$ cat src/rtl/reg_file_sb.sv
// reg_file_sb: parametrised register file with write-back scoreboard.
// Two combinational read ports (optional same-cycle write bypass), one
// write-back port, per-register busy flags with issue-stall generation,
// a one-cycle-latency debug read port and a fixed observation output.
//
// Ports:
//   clk, rst            clock, asynchronous active-high reset
//   wr_en/wr_addr/wr_data  write-back; stores data and clears busy
//   rs1/rs2 -> rd_a/rd_b   combinational reads
//   hazard_a/hazard_b      source operand still in flight
//   iss_en/iss_rd          issue request reserving a destination
//   iss_stall              issue refused this cycle
//   busy_vec               registered busy flags, one per register
//   dbg_addr -> dbg_data   registered debug read of the stored array
//   obs_out                stored contents of register OBS_REG
module reg_file_sb #(
  parameter int unsigned DATA_W  = 16,
  parameter int unsigned ADDR_W  = 3,
  parameter int unsigned ZERO_R0 = 0,
  parameter int unsigned BYPASS  = 1,
  parameter int unsigned OBS_REG = 3
) (
  input  logic                    clk,
  input  logic                    rst,
  input  logic                    wr_en,
  input  logic [ADDR_W-1:0]       wr_addr,
  input  logic [DATA_W-1:0]       wr_data,
  input  logic [ADDR_W-1:0]       rs1,
  input  logic [ADDR_W-1:0]       rs2,
  output logic [DATA_W-1:0]       rd_a,
  output logic [DATA_W-1:0]       rd_b,
  input  logic                    iss_en,
  input  logic [ADDR_W-1:0]       iss_rd,
  output logic                    iss_stall,
  output logic                    hazard_a,
  output logic                    hazard_b,
  output logic [(1<<ADDR_W)-1:0]  busy_vec,
  input  logic [ADDR_W-1:0]       dbg_addr,
  output logic [DATA_W-1:0]       dbg_data,
  output logic [DATA_W-1:0]       obs_out
);

  localparam int unsigned       DEPTH   = 1 << ADDR_W;
  localparam bit                ZERO_EN = (ZERO_R0 != 0);
  localparam bit                BYP_EN  = (BYPASS != 0);
  localparam logic [ADDR_W-1:0] OBS_IDX = ADDR_W'(OBS_REG);

  logic [DATA_W-1:0] bank_q [DEPTH];
  logic [DATA_W-1:0] bank_d [DEPTH];
  logic [DEPTH-1:0]  busy_q, busy_d;
  logic [DATA_W-1:0] dbg_q, dbg_d;

  logic zero_a, zero_b, zero_w, zero_i;
  logic fwd_a, fwd_b;
  logic hz_a, hz_b, hz_d;
  logic iss_ok;

  // Read ports, bypass and hazard detection.
  always_comb begin
    zero_a = ZERO_EN && (rs1 == '0);
    zero_b = ZERO_EN && (rs2 == '0);
    zero_w = ZERO_EN && (wr_addr == '0);
    zero_i = ZERO_EN && (iss_rd == '0);

    fwd_a = BYP_EN && wr_en && (wr_addr == rs1) && !zero_a;
    fwd_b = BYP_EN && wr_en && (wr_addr == rs2) && !zero_b;

    rd_a = zero_a ? '0 : (fwd_a ? wr_data : bank_q[rs1]);
    rd_b = zero_b ? '0 : (fwd_b ? wr_data : bank_q[rs2]);

    hz_a = busy_q[rs1] && !fwd_a && !zero_a;
    hz_b = busy_q[rs2] && !fwd_b && !zero_b;
    // WAW guard: a destination still in flight may only be re-reserved
    // in the cycle its pending result writes back.
    hz_d = busy_q[iss_rd] && !(wr_en && (wr_addr == iss_rd)) && !zero_i;

    iss_ok    = iss_en && !hz_a && !hz_b && !hz_d;
    iss_stall = iss_en && !iss_ok;
    hazard_a  = hz_a;
    hazard_b  = hz_b;
  end

  // Next-state for array, busy flags and debug register.
  always_comb begin
    bank_d = bank_q;
    busy_d = busy_q;
    dbg_d  = bank_q[dbg_addr];
    if (wr_en && !zero_w) begin
      bank_d[wr_addr] = wr_data;
      busy_d[wr_addr] = 1'b0;
    end
    // Applied after the clear so a same-register reservation wins.
    if (iss_ok && !zero_i) begin
      busy_d[iss_rd] = 1'b1;
    end
  end

  // State registers.
  always_ff @(posedge clk or posedge rst) begin
    if (rst) begin
      for (int unsigned i = 0; i < DEPTH; i++) begin
        bank_q[i] <= '0;
      end
      busy_q <= '0;
      dbg_q  <= '0;
    end else begin
      bank_q <= bank_d;
      busy_q <= busy_d;
      dbg_q  <= dbg_d;
    end
  end

  assign busy_vec = busy_q;
  assign dbg_data = dbg_q;
  assign obs_out  = bank_q[OBS_IDX];

endmodule
$ cat config.mk
export PLATFORM = asap7
export DESIGN_NAME = reg_file_sb
export DESIGN_NICKNAME = d
export VERILOG_FILES = /design/src/rtl/reg_file_sb.sv
export SDC_FILE = /design/constraint.sdc
export NUM_CORES = 1
export LEC_CHECK = 0
export ABC_AREA = 0
export BUFFER_PORTS_ARGS = -buffer_cell BUFx4_ASAP7_75t_R
export CAP_MARGIN = 10
export CELL_PAD_IN_SITES_DETAIL_PLACEMENT = 0
export CELL_PAD_IN_SITES_GLOBAL_PLACEMENT = 1
export CORE_MARGIN = 1
export CORE_UTILIZATION = 45
export CORNER = TC
export CTS_CLUSTER_DIAMETER = 5
export DETAILED_ROUTE_END_ITERATION = 6
export PLACE_DENSITY_LB_ADDON = 0.2
export RECOVER_POWER = 50
export SKIP_CTS_REPAIR_TIMING = 1
export SLEW_MARGIN = 20
export SYNTH_ARGS = -nofsm -noshare
export SYNTH_HDL_FRONTEND = slang
export SYNTH_SLANG_ARGS = --single-unit
export TNS_END_PERCENT = 20
$ cat constraint.sdc
# times in ps, capacitances in fF
create_clock -name clk -period 1320 [get_ports clk]
set_input_delay 66 -clock clk [delete_from_list [all_inputs] [get_ports clk]]
set_output_delay 66 -clock clk [all_outputs]
set_load 2 [all_outputs]
---- Word level (Yosys, flattened, before mapping) ----
Cells that the tools add are included.
word-level totals
  flip-flop bits (word level) ............. 152
  output and inout bits ................... 75
  memories ................................ 0
  bits in read-only memories .............. 0
  bits of input ports ..................... 35
  latch bits .............................. 0
  RAM bits ................................ 0
  logic and storage cells ................. 77
cells by class
  add/sub/neg operators ................... 0
  bitwise operators ....................... 7
  multiplexer cells ....................... 26
  equal/unequal tests ..................... 3
  shift-type cells ........................ 0
  divide/modulo/power cells ............... 0
  multiply operators ...................... 0
  magnitude comparators ................... 11
  reductions and logical operators ........ 20
operators by type and width
  kind                                                         number
  binary-select mux 16 bit (select 3 bit)                      3
  2-to-1 mux 16 bit                                            9
  bitwise mux 128 bit                                          1
  demux 16 bit (select 3 bit)                                  1
  >= comparator 4 bit (second input constant)                  4
  less-than comparator 3 x 4 -> 1 bit (second input constant)  4
  2-to-1 mux 8 bit                                             2
  inverter 3 -> 4 bit                                          4
  logical AND 1 bit                                            13
  binary-select mux 1 bit (select 3 bit)                       3
  equality test 3 bit                                          3
  bitwise AND 8 bit                                            1
  inverter 8 bit                                               1
  OR 8 bit                                                     1
  zero test 1 bit                                              7
  demux 1 bit (select 3 bit)                                   2
  >= comparator 3 x 1 -> 1 bit (second input constant)         2
  2-to-1 mux 1 bit                                             5
  less-than comparator 4 x 1 -> 1 bit (second input constant)  1

---- Depth between registers and ports, before layout ----
Gate-level depths: netlist of run 1.
  depth in word-level cells ............... 10
  mapped depth ............................ 8
  mapped depth without buffers ............ 5

---- Worst setup path before layout of run 1 ----
No wires, ideal clock.
  path kind ............................... input to output
  from .................................... input port rs2[1]
  to ...................................... output port rd_b[10]
  cell stages on the path ................. 8
  arrival time ............................ 259.6 ps
  data required time ...................... 1,254.0 ps
  path slack .............................. 994.4 ps
  path through ............................ BUFx3 > BUFx4f > BUFx3 > NAND2x1 > OA211x2 > OR3x1 > AND3x1 > AO21x1
on the way
  longest elaborated chain between the ends .. 5
  elaborated cells between the ends (all ways) .. 7
  those cells by class .................... eq/ne (1); mux (4); bitwise (1); reduce/logical (1)
ends and longest elaborated chain
  what                                                  line  source
  start: declaration                                    29    input logic [ADDR_W-1:0] rs2,
  inverter 3 -> 4 bit (implied by the code)             69    rd_b = zero_b ? '0 : (fwd_b ? wr_data : bank_q[rs2]);
  binary-select mux 16 bit (select 3 bit)               69
  2-to-1 mux 16 bit (implied by the code) (2 in a row)  69
  2-to-1 mux 16 bit *                                   69
  end: declaration                                      31    output logic [DATA_W-1:0] rd_b,
Every way passes the cells marked *; elsewhere a longest branch is shown, timed or not. The select of a mux whose other input is x is not followed.

---- Worst setup path in the final report of run 1 ----
  from .................................... input port rs2[1]
  to ...................................... output port iss_stall
on the way
  longest elaborated chain between the ends .. 9
  elaborated cells between the ends (all ways) .. 11
  those cells by class .................... eq/ne (1); mux (2); reduce/logical (8)
ends and longest elaborated chain
  what                                                                            line  source
  branches (longest 3 deep; another with binary-select mux 1 bit (select 3 bit))  --
  logical AND 1 bit *                                                             72    hz_b = busy_q[rs2] && !fwd_b && !zero_b;
  zero test 1 bit *                                                               77    iss_ok = iss_en && !hz_a && !hz_b && !hz_d;
  logical AND 1 bit * (2 in a row)                                                77
  zero test 1 bit *                                                               78    iss_stall = iss_en && !iss_ok;
  logical AND 1 bit *                                                             78
  end: declaration                                                                34    output logic iss_stall,
Mark *: on every way between the ends. The select of a mux whose other input is x is not followed.

==> out/qor.yml, run 1 <==
drt:
  vias: 13000
  via_per_inst: 8.03
  ant_nets: 0
  detail_route.first_pass.iterations: 4
  drt-initial-drc-count: 376
  drt_drc_violations_left: 0
  drt-total-wl_um: 4460
  wire_per_inst_um: 2.75
clocking:
  cts_buffers: 17
  clk_latency_ps: 88
  cts_max_level: 4
  cts_tree: "done"
  clkTransAtPathRegs_ps: 18
  worst_case_clock_buffer_depth: 2
  cts_num_sinks: 152
  clock_tree.root_cell: "BUFx4"
logic_synthesis:
  synth_sequential_area_ratio: 0.355
  netlist_cell_types: 29
  syn_area_sq_um: 162
  yosys_warnings: 1
  average_cell_area_after_synthesis_sq_um: 0.123
  synth-seq-cells: 152
  synthCells: 1322
sta:
  finalHoldViolCount: 0
  maxSlewHeadroom: -0.990
  tightest_slew_ps: 637
  finalMaxSlewViolations: 155
  fin_skew_ps: 5.65
  report.final.setup_viol: 0
  grt_setup_unrepaired: "no"
  fin_worst_hold_slack_ps: 17.6
  final_period_minus_worst_setup_slack_ps: 525
  layout_setup_ws_ps: 795
  max_clock_freq_mhz: 1900
  timing.final.crit_share: 0.398
  finalSetupTns_ps: 0
die:
  placeableCoreArea_sq_um: 358
  floorplan.io_pins: 110
  rows: 70
  initial_utilization: 0.453
  area_of_the_die_sq_um: 440
  die_height_um: 21.0
  die_x_um: 21.0
cells_and_area:
  final-instance-count-excl-fill: 1624
  post_route_cells_drive_above_1_share: 0.340
  nets: 1506
  synthToLayoutAreaGrowth_pct: 10.8
  insertedDiodeCount: 0
status:
  outcome: "finished, violations left"
  violations_in_the_final_reports: "capacitance limit, slew limit"
pwr:
  power_density_nw_per_um2: 2800
  fin_total_pwr_uw: 504
  worst_ir_drop_vdd_v: 0.000938
  total_leakage_power_uw: 0.125
critical_path:
  critical_path.startpoint_type: "input port"
  r2r_slack_ps: 1054
  cp_data_required_time_ps: 1254
  critical_path.reg2reg.endpoint: "busy_vec[0]$_DFF_PP0_"
  critPathMaxFanout: 81
  worstSetupEndpointType: "output port"
  reg2reg_depth: 5
  arrival_time_at_the_worst_endpoint_ps: 459
  path_class: "in2out"
  reg2reg_launch_point: "busy_vec[5]$_DFF_PP0_"
placement:
  placed_cells: 1586
  post-place-ws_ps: 796
  gp_congestion: 0.559
  placement.io_buffers: 109
  post-dp-hpwl_um: 2760
run:
  drv_cap: 1
hold_path:
  whs_endpoint: "bank_q[43]$_DFFE_PP0P_"
  hold_start: "wr_data[11]"
  holdCritPathClass: "in2reg"
  hold-path-cell-count: 2
grt:
  grt_pass1_vias: 11000
  grt_overflow: 0
  track_usage: 0.123
  grt_max_degree: 89
  grt_first_pass_wirelength_um: 6550
==> final cells by class <==
cell class / instances / area, sq um
Fill cell: 2048 / 178
Inverter: 120 / 5.25
Multi-Input combinational cell: 901 / 87.9
Clock inverter: 11 / 1.27
Timing Repair Buffer: 127 / 13.0
Tie cell: 152 / 6.65
Sequential cell: 152 / 57.6
Tap cell: 140 / 4.08
Clock buffer: 21 / 4.02
==> layout by cell type, fill, tap and decap left out, types with 3 or more instances in the layout <==
master and count:
AND2x2 13, AND3x1 40, AND4x1 4, AO21x1 69, AO32x1 8, BUFx10 18, BUFx2 4, BUFx3 10
BUFx4 109, BUFx6f 6, DFFASRHQNx1 152, INVx1 120, INVx5 7, NAND2x1 311, NOR2x1 20, OA211x2 181
OA21x2 145, OR3x1 90, TIEHIx1 152, XNOR2x1 4, XOR2x2 3
==> layer usage <==
metal / wire, um / vias to the layer above / track usage
M7: 0 / - / 0
M6: 0 / 0 / 0
M5: 62 / 0 / 0.0210
M4: 464 / 52 / 0.0272
M3: 2200 / 863 / 0.250
M2: 1740 / 7527 / 0.301
M1: - / 4605 / -
==> through the flow <==
| step | cell area, sq um | util |
|---|---|---|
| global route | 180 | 0.502 |
| floorplan | 169 | - |
| global placement | 174 | 0.485 |
| CTS | 179 | 0.500 |
| detailed placement | 174 | 0.485 |
| finish | 180 | 0.502 |
==> synth_stat cells <==
| master | instances | area, sq um |
|---|---|---|
| XNOR2x2 | 2 | 0.321 |
| NAND3x1 | 2 | 0.321 |
| AND3x1 | 40 | 3.50 |
| BUFx6f | 4 | 0.583 |
| DFFASRHQNx1 | 152 | 57.6 |
| OR4x1 | 1 | 0.102 |
| AO32x1 | 8 | 0.933 |
| BUFx4f | 3 | 0.350 |
| AOI21x1 | 1 | 0.117 |
| AND2x2 | 13 | 1.14 |
| AO22x1 | 1 | 0.131 |
| AOI22x1 | 1 | 0.146 |
| BUFx3 | 13 | 1.14 |
| INVx1 | 120 | 5.25 |
| TIEHIx1 | 1 | 0.0437 |
| AOI221x1 | 2 | 0.408 |
| OA31x2 | 1 | 0.219 |
| AO21x1 | 69 | 6.04 |
| OR2x2 | 1 | 0.0875 |
| XOR2x2 | 3 | 0.481 |
| OA21x2 | 145 | 14.8 |
| AND4x1 | 4 | 0.408 |
| XNOR2x1 | 4 | 0.700 |
| OR3x1 | 90 | 7.87 |
| OA211x2 | 181 | 21.1 |
| BUFx2 | 128 | 9.33 |
| OAI21x1 | 1 | 0.117 |
| NOR2x1 | 20 | 1.75 |
| NAND2x1 | 311 | 27.2 |
==> logic make-up after synthesis <==
kind of cell | synth area share
buffers and inverters | 0.103
other | 0.000270
flip-flops | 0.355
XOR/XNOR | 0.00926
AND/OR/NAND/NOR | 0.261
AO/OA/AOI/OAI | 0.271
==> power by group <==
part	total, uW	internal [uW]	switching (uW)
registers	190	159	30.7
clock network	126	67.2	59.3
logic	188	104	83.7
==> critical path: stages <==
cell      delay [ps]
BUFx4             76
XNOR2x1           44
AND4x1           104
AOI221x1          52
AOI22x1           53
AOI21x1           19
BUFx4             31
==> registers in the layout, summed over array words and instances (netlist names) <==
name and flops:
busy_vec 8, dbg_data 16, obs_out 16, bank_q 112
==> worst max path at each step <==
stage	from	end	slack [ps]	cells after the start
after floorplan	rst	bank_q[0]$_DFFE_PP0P_	842	1
after global placement	rs2[1]	iss_stall	801	7
after detailed placement	rs1[1]	iss_stall	796	7
after CTS	rs1[1]	iss_stall	793	7
after global routing	rs1[1]	iss_stall	781	7
final	rs2[1]	iss_stall	795	7
(Power assumes the default switching activity.)
==> run 2: changes to the inputs <==
- ABC_AREA: 0 -> 1
- CORE_UTILIZATION: 45 -> 43
- clock period: 1320 -> 440 ps (I/O delays scaled with it)
==> out/qor.yml, run 2 <==
status:
  outcome: "finished, violations left"
  violations_in_the_final_reports: "slew limit"
drt:
  ant_nets: 0  # unchanged
  drt-total-wl_um: 4580  # +2.8%
  vias: 13100  # +0.046%
  detail_route.first_pass.iterations: 4  # unchanged
  drt-initial-drc-count: 372  # -1.1%
  wire_per_inst_um: 2.78  # +1.2%
  via_per_inst: 7.91  # -1.5%
  drt_drc_violations_left: 0  # unchanged
die:
  rows: 70  # unchanged
  initial_utilization: 0.436  # -0.0167
  floorplan.io_pins: 110  # unchanged
  die_x_um: 21.1  # +0.48%
  die_height_um: 21.1  # +0.48%
  area_of_the_die_sq_um: 445  # +0.97%
  placeableCoreArea_sq_um: 359  # +0.28%
pwr:
  power.switching_uw: 543  # +210%
  worst_ir_drop_vdd_v: 0.00274  # +190%
  power_density_nw_per_um2: 8380  # +200%
  power.internal_uw: 970  # +190%
  total_leakage_power_uw: 0.123  # -1.5%
  switching_share: 0.359  # +0.0143
  power_frac_seq: 0.375  # -0.002
  fin_total_pwr_uw: 1510  # +200%
  pwr-share-comb: 0.369  # -0.003
  power.clock.fraction: 0.256  # +0.005
run:
  drv_cap: 0  # -1
grt:
  grt_pass1_vias: 11000  # +0.064%
  grt_overflow: 0  # unchanged
  grt_max_degree: 153  # +72%
  grt_first_pass_wirelength_um: 6650  # +1.6%
  track_usage: 0.124  # +0.00108
logic_synthesis:
  ys_dominant_reg_cell: "DFFASRHQNx1"
  synth.most_common_cell: "AO21x1"
  yosys_warnings: 1  # unchanged
  synth-seq-cells: 152  # unchanged
  synth_top_cell_by_area: "DFFASRHQNx1"
  ys_top_cells_by_area: "DFFASRHQNx1 37%, AO21x1 28%, NAND2x1 6.5%"
  synth_sequential_area_ratio: 0.368  # +0.0126
  average_cell_area_after_synthesis_sq_um: 0.123  # +0.21%
  netlist_cell_types: 26  # -10%
  synthCells: 1274  # -3.6%
  synth_common_cells: "495 x AO21x1, 152 x DFFASRHQNx1, 117 x NAND2x1"
  asyncSetResetFlopFracSynth: 1.00  # unchanged
  syn_area_sq_um: 157  # -3.4%
  synth_top_area_frac: 0.368  # +0.0126
clocking:
  cts_max_level: 4  # unchanged
  cts_tree: "done"
  worst_case_clock_buffer_depth: 2  # unchanged
  cts_buffers: 17  # unchanged
  clock_tree.root_cell: "BUFx4"
  clkTransAtPathRegs_ps: 17  # about the same
  clk_latency_ps: 88  # about the same
  cts_num_sinks: 152  # unchanged
cells_and_area:
  register_ranked_first_by_flip_flop_count: "bank_q"
  synthToLayoutAreaGrowth_pct: 15.3
  final_core_util: 0.503  # +0.000766
  mostFrequentLayoutCells: "495 x AO21x1, 152 x DFFASRHQNx1, 152 x TIEHIx1"
  nets: 1532  # +1.7%
  largest_reg_flops: 112  # unchanged
  post_route_cells_drive_above_1_share: 0.196  # -0.144
  layout_commonest_cell: "AO21x1"
  insertedDiodeCount: 0  # unchanged
  final-instance-count-excl-fill: 1650  # +1.6%
  fillerInstances: 2022  # -1.3%
sta:
  timing.final.crit_share: 0.840
  finalSetupTns_ps: 0  # unchanged
  grt_setup_unrepaired: "no"
  max_clock_freq_mhz: 2710
  report.final.setup_viol: 0  # unchanged
  final_period_minus_worst_setup_slack_ps: 369
  fin_worst_hold_slack_ps: 2.83  # -14.8 ps
  maxSlewHeadroom: -0.264  # +0.726
  finalHoldViolCount: 0  # unchanged
  finalMaxSlewViolations: 135  # -13%
  fin_skew_ps: 5.65  # +0.00193 ps
  tightest_slew_ps: 404  # -232 ps
critical_path:
  worstSetupEndpointType: "output port"
  worst_path_max_delay_cell: "DFFASRHQNx1"
  cp_data_required_time_ps: 418  # -836 ps
  critical_path.max_stage_delay_ps: 64  # -40 ps
  critPathMaxFanout: 9  # -89%
  crit_path_cell_trace: "INVx2 -> NAND2x1 -> AOI21x1 -> OAI21x1 -> AOI21x1 -> NOR2x2 -> NAND2x2 -> AND2x4 -> BUFx4"
  cpMostUsedCell: "AOI21x1"
  arrival_time_at_the_worst_endpoint_ps: 347  # -112 ps
  critical_path.startpoint_type: "register"
  path_class: "reg2out"
placement:
  placed_cells: 1571  # -0.95%
  placement.io_buffers: 109  # unchanged
  post-dp-hpwl_um: 2900  # +5.1%
  gp_congestion: 0.563  # +0.73%
hold_path:
  holdCritPathClass: "in2reg"
[run 2: cells by family (layout without fill, tap and decap cells)]
kind of cell	after synthesis	count (layout)	share of synthesized area
other cells	1	152	0.000279
simple gates	267	267	0.151
compound gates	641	641	0.387
xor+xnor	7	7	0.00754
buf+inv	206	291	0.0864
flops	152	152	0.368
[run 2: final cells by class]
type | instances | area [sq um] | share of cell area
Clock buffer | 24 | 4.48 | 0.0248
Clock inverter | 8 | 0.714 | 0.00396
Inverter | 76 | 3.59 | 0.0199
Multi-Input combinational cell | 915 | 85.5 | 0.473
Sequential cell | 152 | 57.6 | 0.319
Tap cell | 140 | 4.08 | 0.0226
Tie cell | 152 | 6.65 | 0.0368
Timing Repair Buffer | 183 | 18.0 | 0.0996
[run 2: path summary, 6_finish.rpt]
kind	slack (ps)	to	from	depth (start not counted)
setup / recovery	71	iss_stall	busy_vec[2]$_DFF_PP0_	9
hold / removal	3	busy_vec[0]$_DFF_PP0_	iss_en	5
setup reg to reg	188	busy_vec[2]$_DFF_PP0_	busy_vec[3]$_DFF_PP0_	9
hold reg to reg	76	busy_vec[6]$_DFF_PP0_	busy_vec[6]$_DFF_PP0_	2
max in group asynchronous	96	obs_out[12]$_DFFE_PP0P_	rst	6
min in group asynchronous	52	busy_vec[7]$_DFF_PP0_	rst	5
[run 2: worst max-delay path, delay by kind of cell (launching register included)]
kind	cells	cell delay [ps]
AND/OR/NAND/NOR	4	88
flip-flops	1	64
AO/OA/AOI/OAI	3	57
buffers and inverters	2	48
[run 2: power groups by stage]
stage          sequential (uW)  combinational, uW  clock, uW
5_1_grt                    573                584        401
3_5_place_dp               573                548          0
6_report                   567                558        388
4_1_cts                    565                549        389
2_1_floorplan              556                432          0
3_3_place_gp               574                545          0
[run 2: stage by stage]
step | cell area, sq um | worst slack, ps
2_1_floorplan | 163 | 5.63
3_3_place_gp | 172 | 101
3_5_place_dp | 172 | 94.7
4_1_cts | 177 | 66.4
5_1_grt | 181 | 55.7
6_report | 181 | 70.6
[run 2: layer usage]
layer	track usage	share of wire	wire [um]	vias up
M2	0.294	0.37	1680	7362
M6	0	0.00022	1	0
M1	-	-	-	4638
M4	0.0367	0.11	518	90
M3	0.253	0.50	2310	961
M7	0	0	0	-
M5	0.0189	0.017	80	2
==> run 3: changes to the inputs <==
- ABC_AREA: 1 -> 0
- CORE_UTILIZATION: 43 -> 45
- clock period: 440 -> 380 ps (I/O delays scaled with it)
==> out/qor.yml, run 3 (synthesized netlist as in run 1, its figures left out) <==
critical_path:
  setup.worst_path.end: "iss_stall"
  cp-startpoint: "busy_vec[5]$_DFF_PP0_"
  arrival_time_at_the_worst_endpoint_ps: 342  # -5 ps
  reg2reg_depth: 6  # -3
  r2r_slack_ps: 105  # -83 ps
  worstSetupEndpointType: "output port"
  critPathMaxFanout: 9  # unchanged
  reg2reg_launch_point: "busy_vec[5]$_DFF_PP0_"
  critical_path.startpoint_type: "register"
  path_class: "reg2out"
  cp_data_required_time_ps: 361  # -57 ps
  critical_path.reg2reg.endpoint: "busy_vec[6]$_DFF_PP0_"
pwr:
  power_density_nw_per_um2: 9560  # +14%
  total_leakage_power_uw: 0.133  # +7.8%
  worst_ir_drop_vdd_v: 0.00386  # +41%
clocking:
  clk_latency_ps: 88  # about the same
  cts_buffers: 17  # unchanged
  worst_case_clock_buffer_depth: 2  # unchanged
  cts_tree: "done"
  clock_tree.root_cell: "BUFx4"
  clkTransAtPathRegs_ps: 16  # about the same
  cts_num_sinks: 152  # unchanged
  cts_max_level: 4  # unchanged
sta:
  timing.final.crit_share: 0.950
  grt_setup_unrepaired: "no"
  fin_skew_ps: 5.50  # -0.158 ps
  tightest_slew_ps: 548  # +144 ps
  final_period_minus_worst_setup_slack_ps: 361
  max_clock_freq_mhz: 2770
  maxSlewHeadroom: -0.713  # -0.449
  finalMaxSlewViolations: 58  # -57%
  finalHoldViolCount: 0  # unchanged
  report.final.setup_viol: 0  # unchanged
  layout_setup_ws_ps: 19.1  # -51.5 ps
  finalSetupTns_ps: 0  # unchanged
placement:
  placement.io_buffers: 109  # unchanged
  gp_congestion: 0.587  # +4.3%
  post-place-ws_ps: 76.9  # -17.8 ps
  post-dp-hpwl_um: 3020  # +4.0%
drt:
  drt-initial-drc-count: 370  # -0.54%
  vias: 13200  # +1.4%
  wire_per_inst_um: 2.72  # -2.0%
  drt-total-wl_um: 4620  # +0.74%
  dr_wl_m3_um: 2350  # +2.0%
  ant_nets: 0  # unchanged
  via_per_inst: 7.80  # -1.4%
  detail_route.first_pass.iterations: 4  # unchanged
  drt_drc_violations_left: 0  # unchanged
  m4RoutedLength_um: 481  # -7.1%
  wirelength_m2_um: 1720  # +2.5%
die:
  area_of_the_die_sq_um: 440  # -0.96%
  floorplan.io_pins: 110  # unchanged
  placeableCoreArea_sq_um: 358  # -0.28%
  die_x_um: 21.0  # -0.48%
  initial_utilization: 0.453  # +0.0167
  rows: 70  # unchanged
  die_height_um: 21.0  # -0.48%
grt:
  grt_first_pass_wirelength_um: 6730  # +1.2%
  track_usage: 0.125  # +0.00134
  grt_overflow: 0  # unchanged
  grt_max_degree: 62  # -59%
  grt_pass1_vias: 11500  # +3.9%
run:
  drv_cap: 1  # +1
cells_and_area:
  layout_commonest_cell: "NAND2x1"
  insertedDiodeCount: 0  # unchanged
  register_ranked_first_by_flip_flop_count: "bank_q"
  fillerInstances: 2026  # +0.20%
  nets: 1581  # +3.2%
  post_route_cells_drive_above_1_share: 0.371  # +0.175
  synthToLayoutAreaGrowth_pct: 14.6
  mostFrequentLayoutCells: "311 x NAND2x1, 181 x OA211x2, 152 x DFFASRHQNx1, 152 x TIEHIx1, 145 x OA21x2"
  largest_reg_flops: 112  # unchanged
hold_path:
  holdCritPathClass: "in2reg"
status:
  violations_in_the_final_reports: "capacitance limit, slew limit"
  outcome: "finished, violations left"
[run 3: changes by cell type in the layout (fill, tap and decap cells not counted), sizes merged, moves of 41 or more]
cell,change
OR3,+78
NOR2,-69
INV,+41
NAND2,+192
OA21,+97
OA211,+181
OAI21,-52
AO21,-426
[run 3: report_power, final]
| part | internal, uW | leakage [uW] | switching [uW] |
|---|---|---|---|
| logic | 372 | 0.0966 | 297 |
| clock network | 261 | 0.00745 | 185 |
| registers | 552 | 0.0288 | 109 |
| total | 1190 | 0.133 | 591 |
[run 3: how the worst min path moves through the flow]
stage | from | endpoint | depth (start not counted) | slack (ps)
after CTS | rst | bank_q[114]$_DFFE_PP0P_ | 2 | -42
after global placement | rst | bank_q[98]$_DFFE_PP0P_ | 2 | 55
after detailed placement | rst | bank_q[114]$_DFFE_PP0P_ | 2 | 54
after floorplan | dbg_addr[2] | dbg_data[0]$_DFF_PP0_ | 1 | 30
final | dbg_addr[2] | dbg_data[1]$_DFF_PP0_ | 3 | 4
after global routing | dbg_addr[2] | dbg_data[1]$_DFF_PP0_ | 3 | 0.4
[run 3: metrics by stage]
stage / std cells / power, uW / hold WS (ps) / instance area (sq um) / utilization
after global placement: 1619 / 1320 / 55.1 / 177 / 0.495
after global routing: 1697 / 1830 / 0.353 / 186 / 0.519
after detailed placement: 1619 / 1330 / 53.8 / 177 / 0.495
after CTS: 1649 / 1770 / -42.1 / 183 / 0.510
final: 1697 / 1780 / 4.41 / 186 / 0.519
after floorplan: 1473 / 1180 / 29.7 / 169 / -
[run 3: final cells by class]
type / count / area (sq um) / area share
clock buffers: 25 / 4.78 / 0.0257
clock inverters: 5 / 0.379 / 0.00204
inverters: 120 / 5.25 / 0.0282
multi-input cells: 901 / 87.9 / 0.473
flip-flops and latches: 152 / 57.6 / 0.310
well taps: 140 / 4.08 / 0.0220
tie cells: 152 / 6.65 / 0.0358
repair buffers: 202 / 19.2 / 0.103
[run 3: metal layers]
layer	GRT usage	vias up
M1	-	4752
M2	0.298	7569
M3	0.257	844
M4	0.0355	69
M5	0.0200	2
M6	0	0
M7	0	-
[run 3: critical path, stage by stage, from the launching register on]
cell and delay [ps]:
DFFASRHQNx1 78, NAND2x1 13, OA211x2 38, OR3x1 35, AOI22x1 40, AOI21x1 19, BUFx4 31
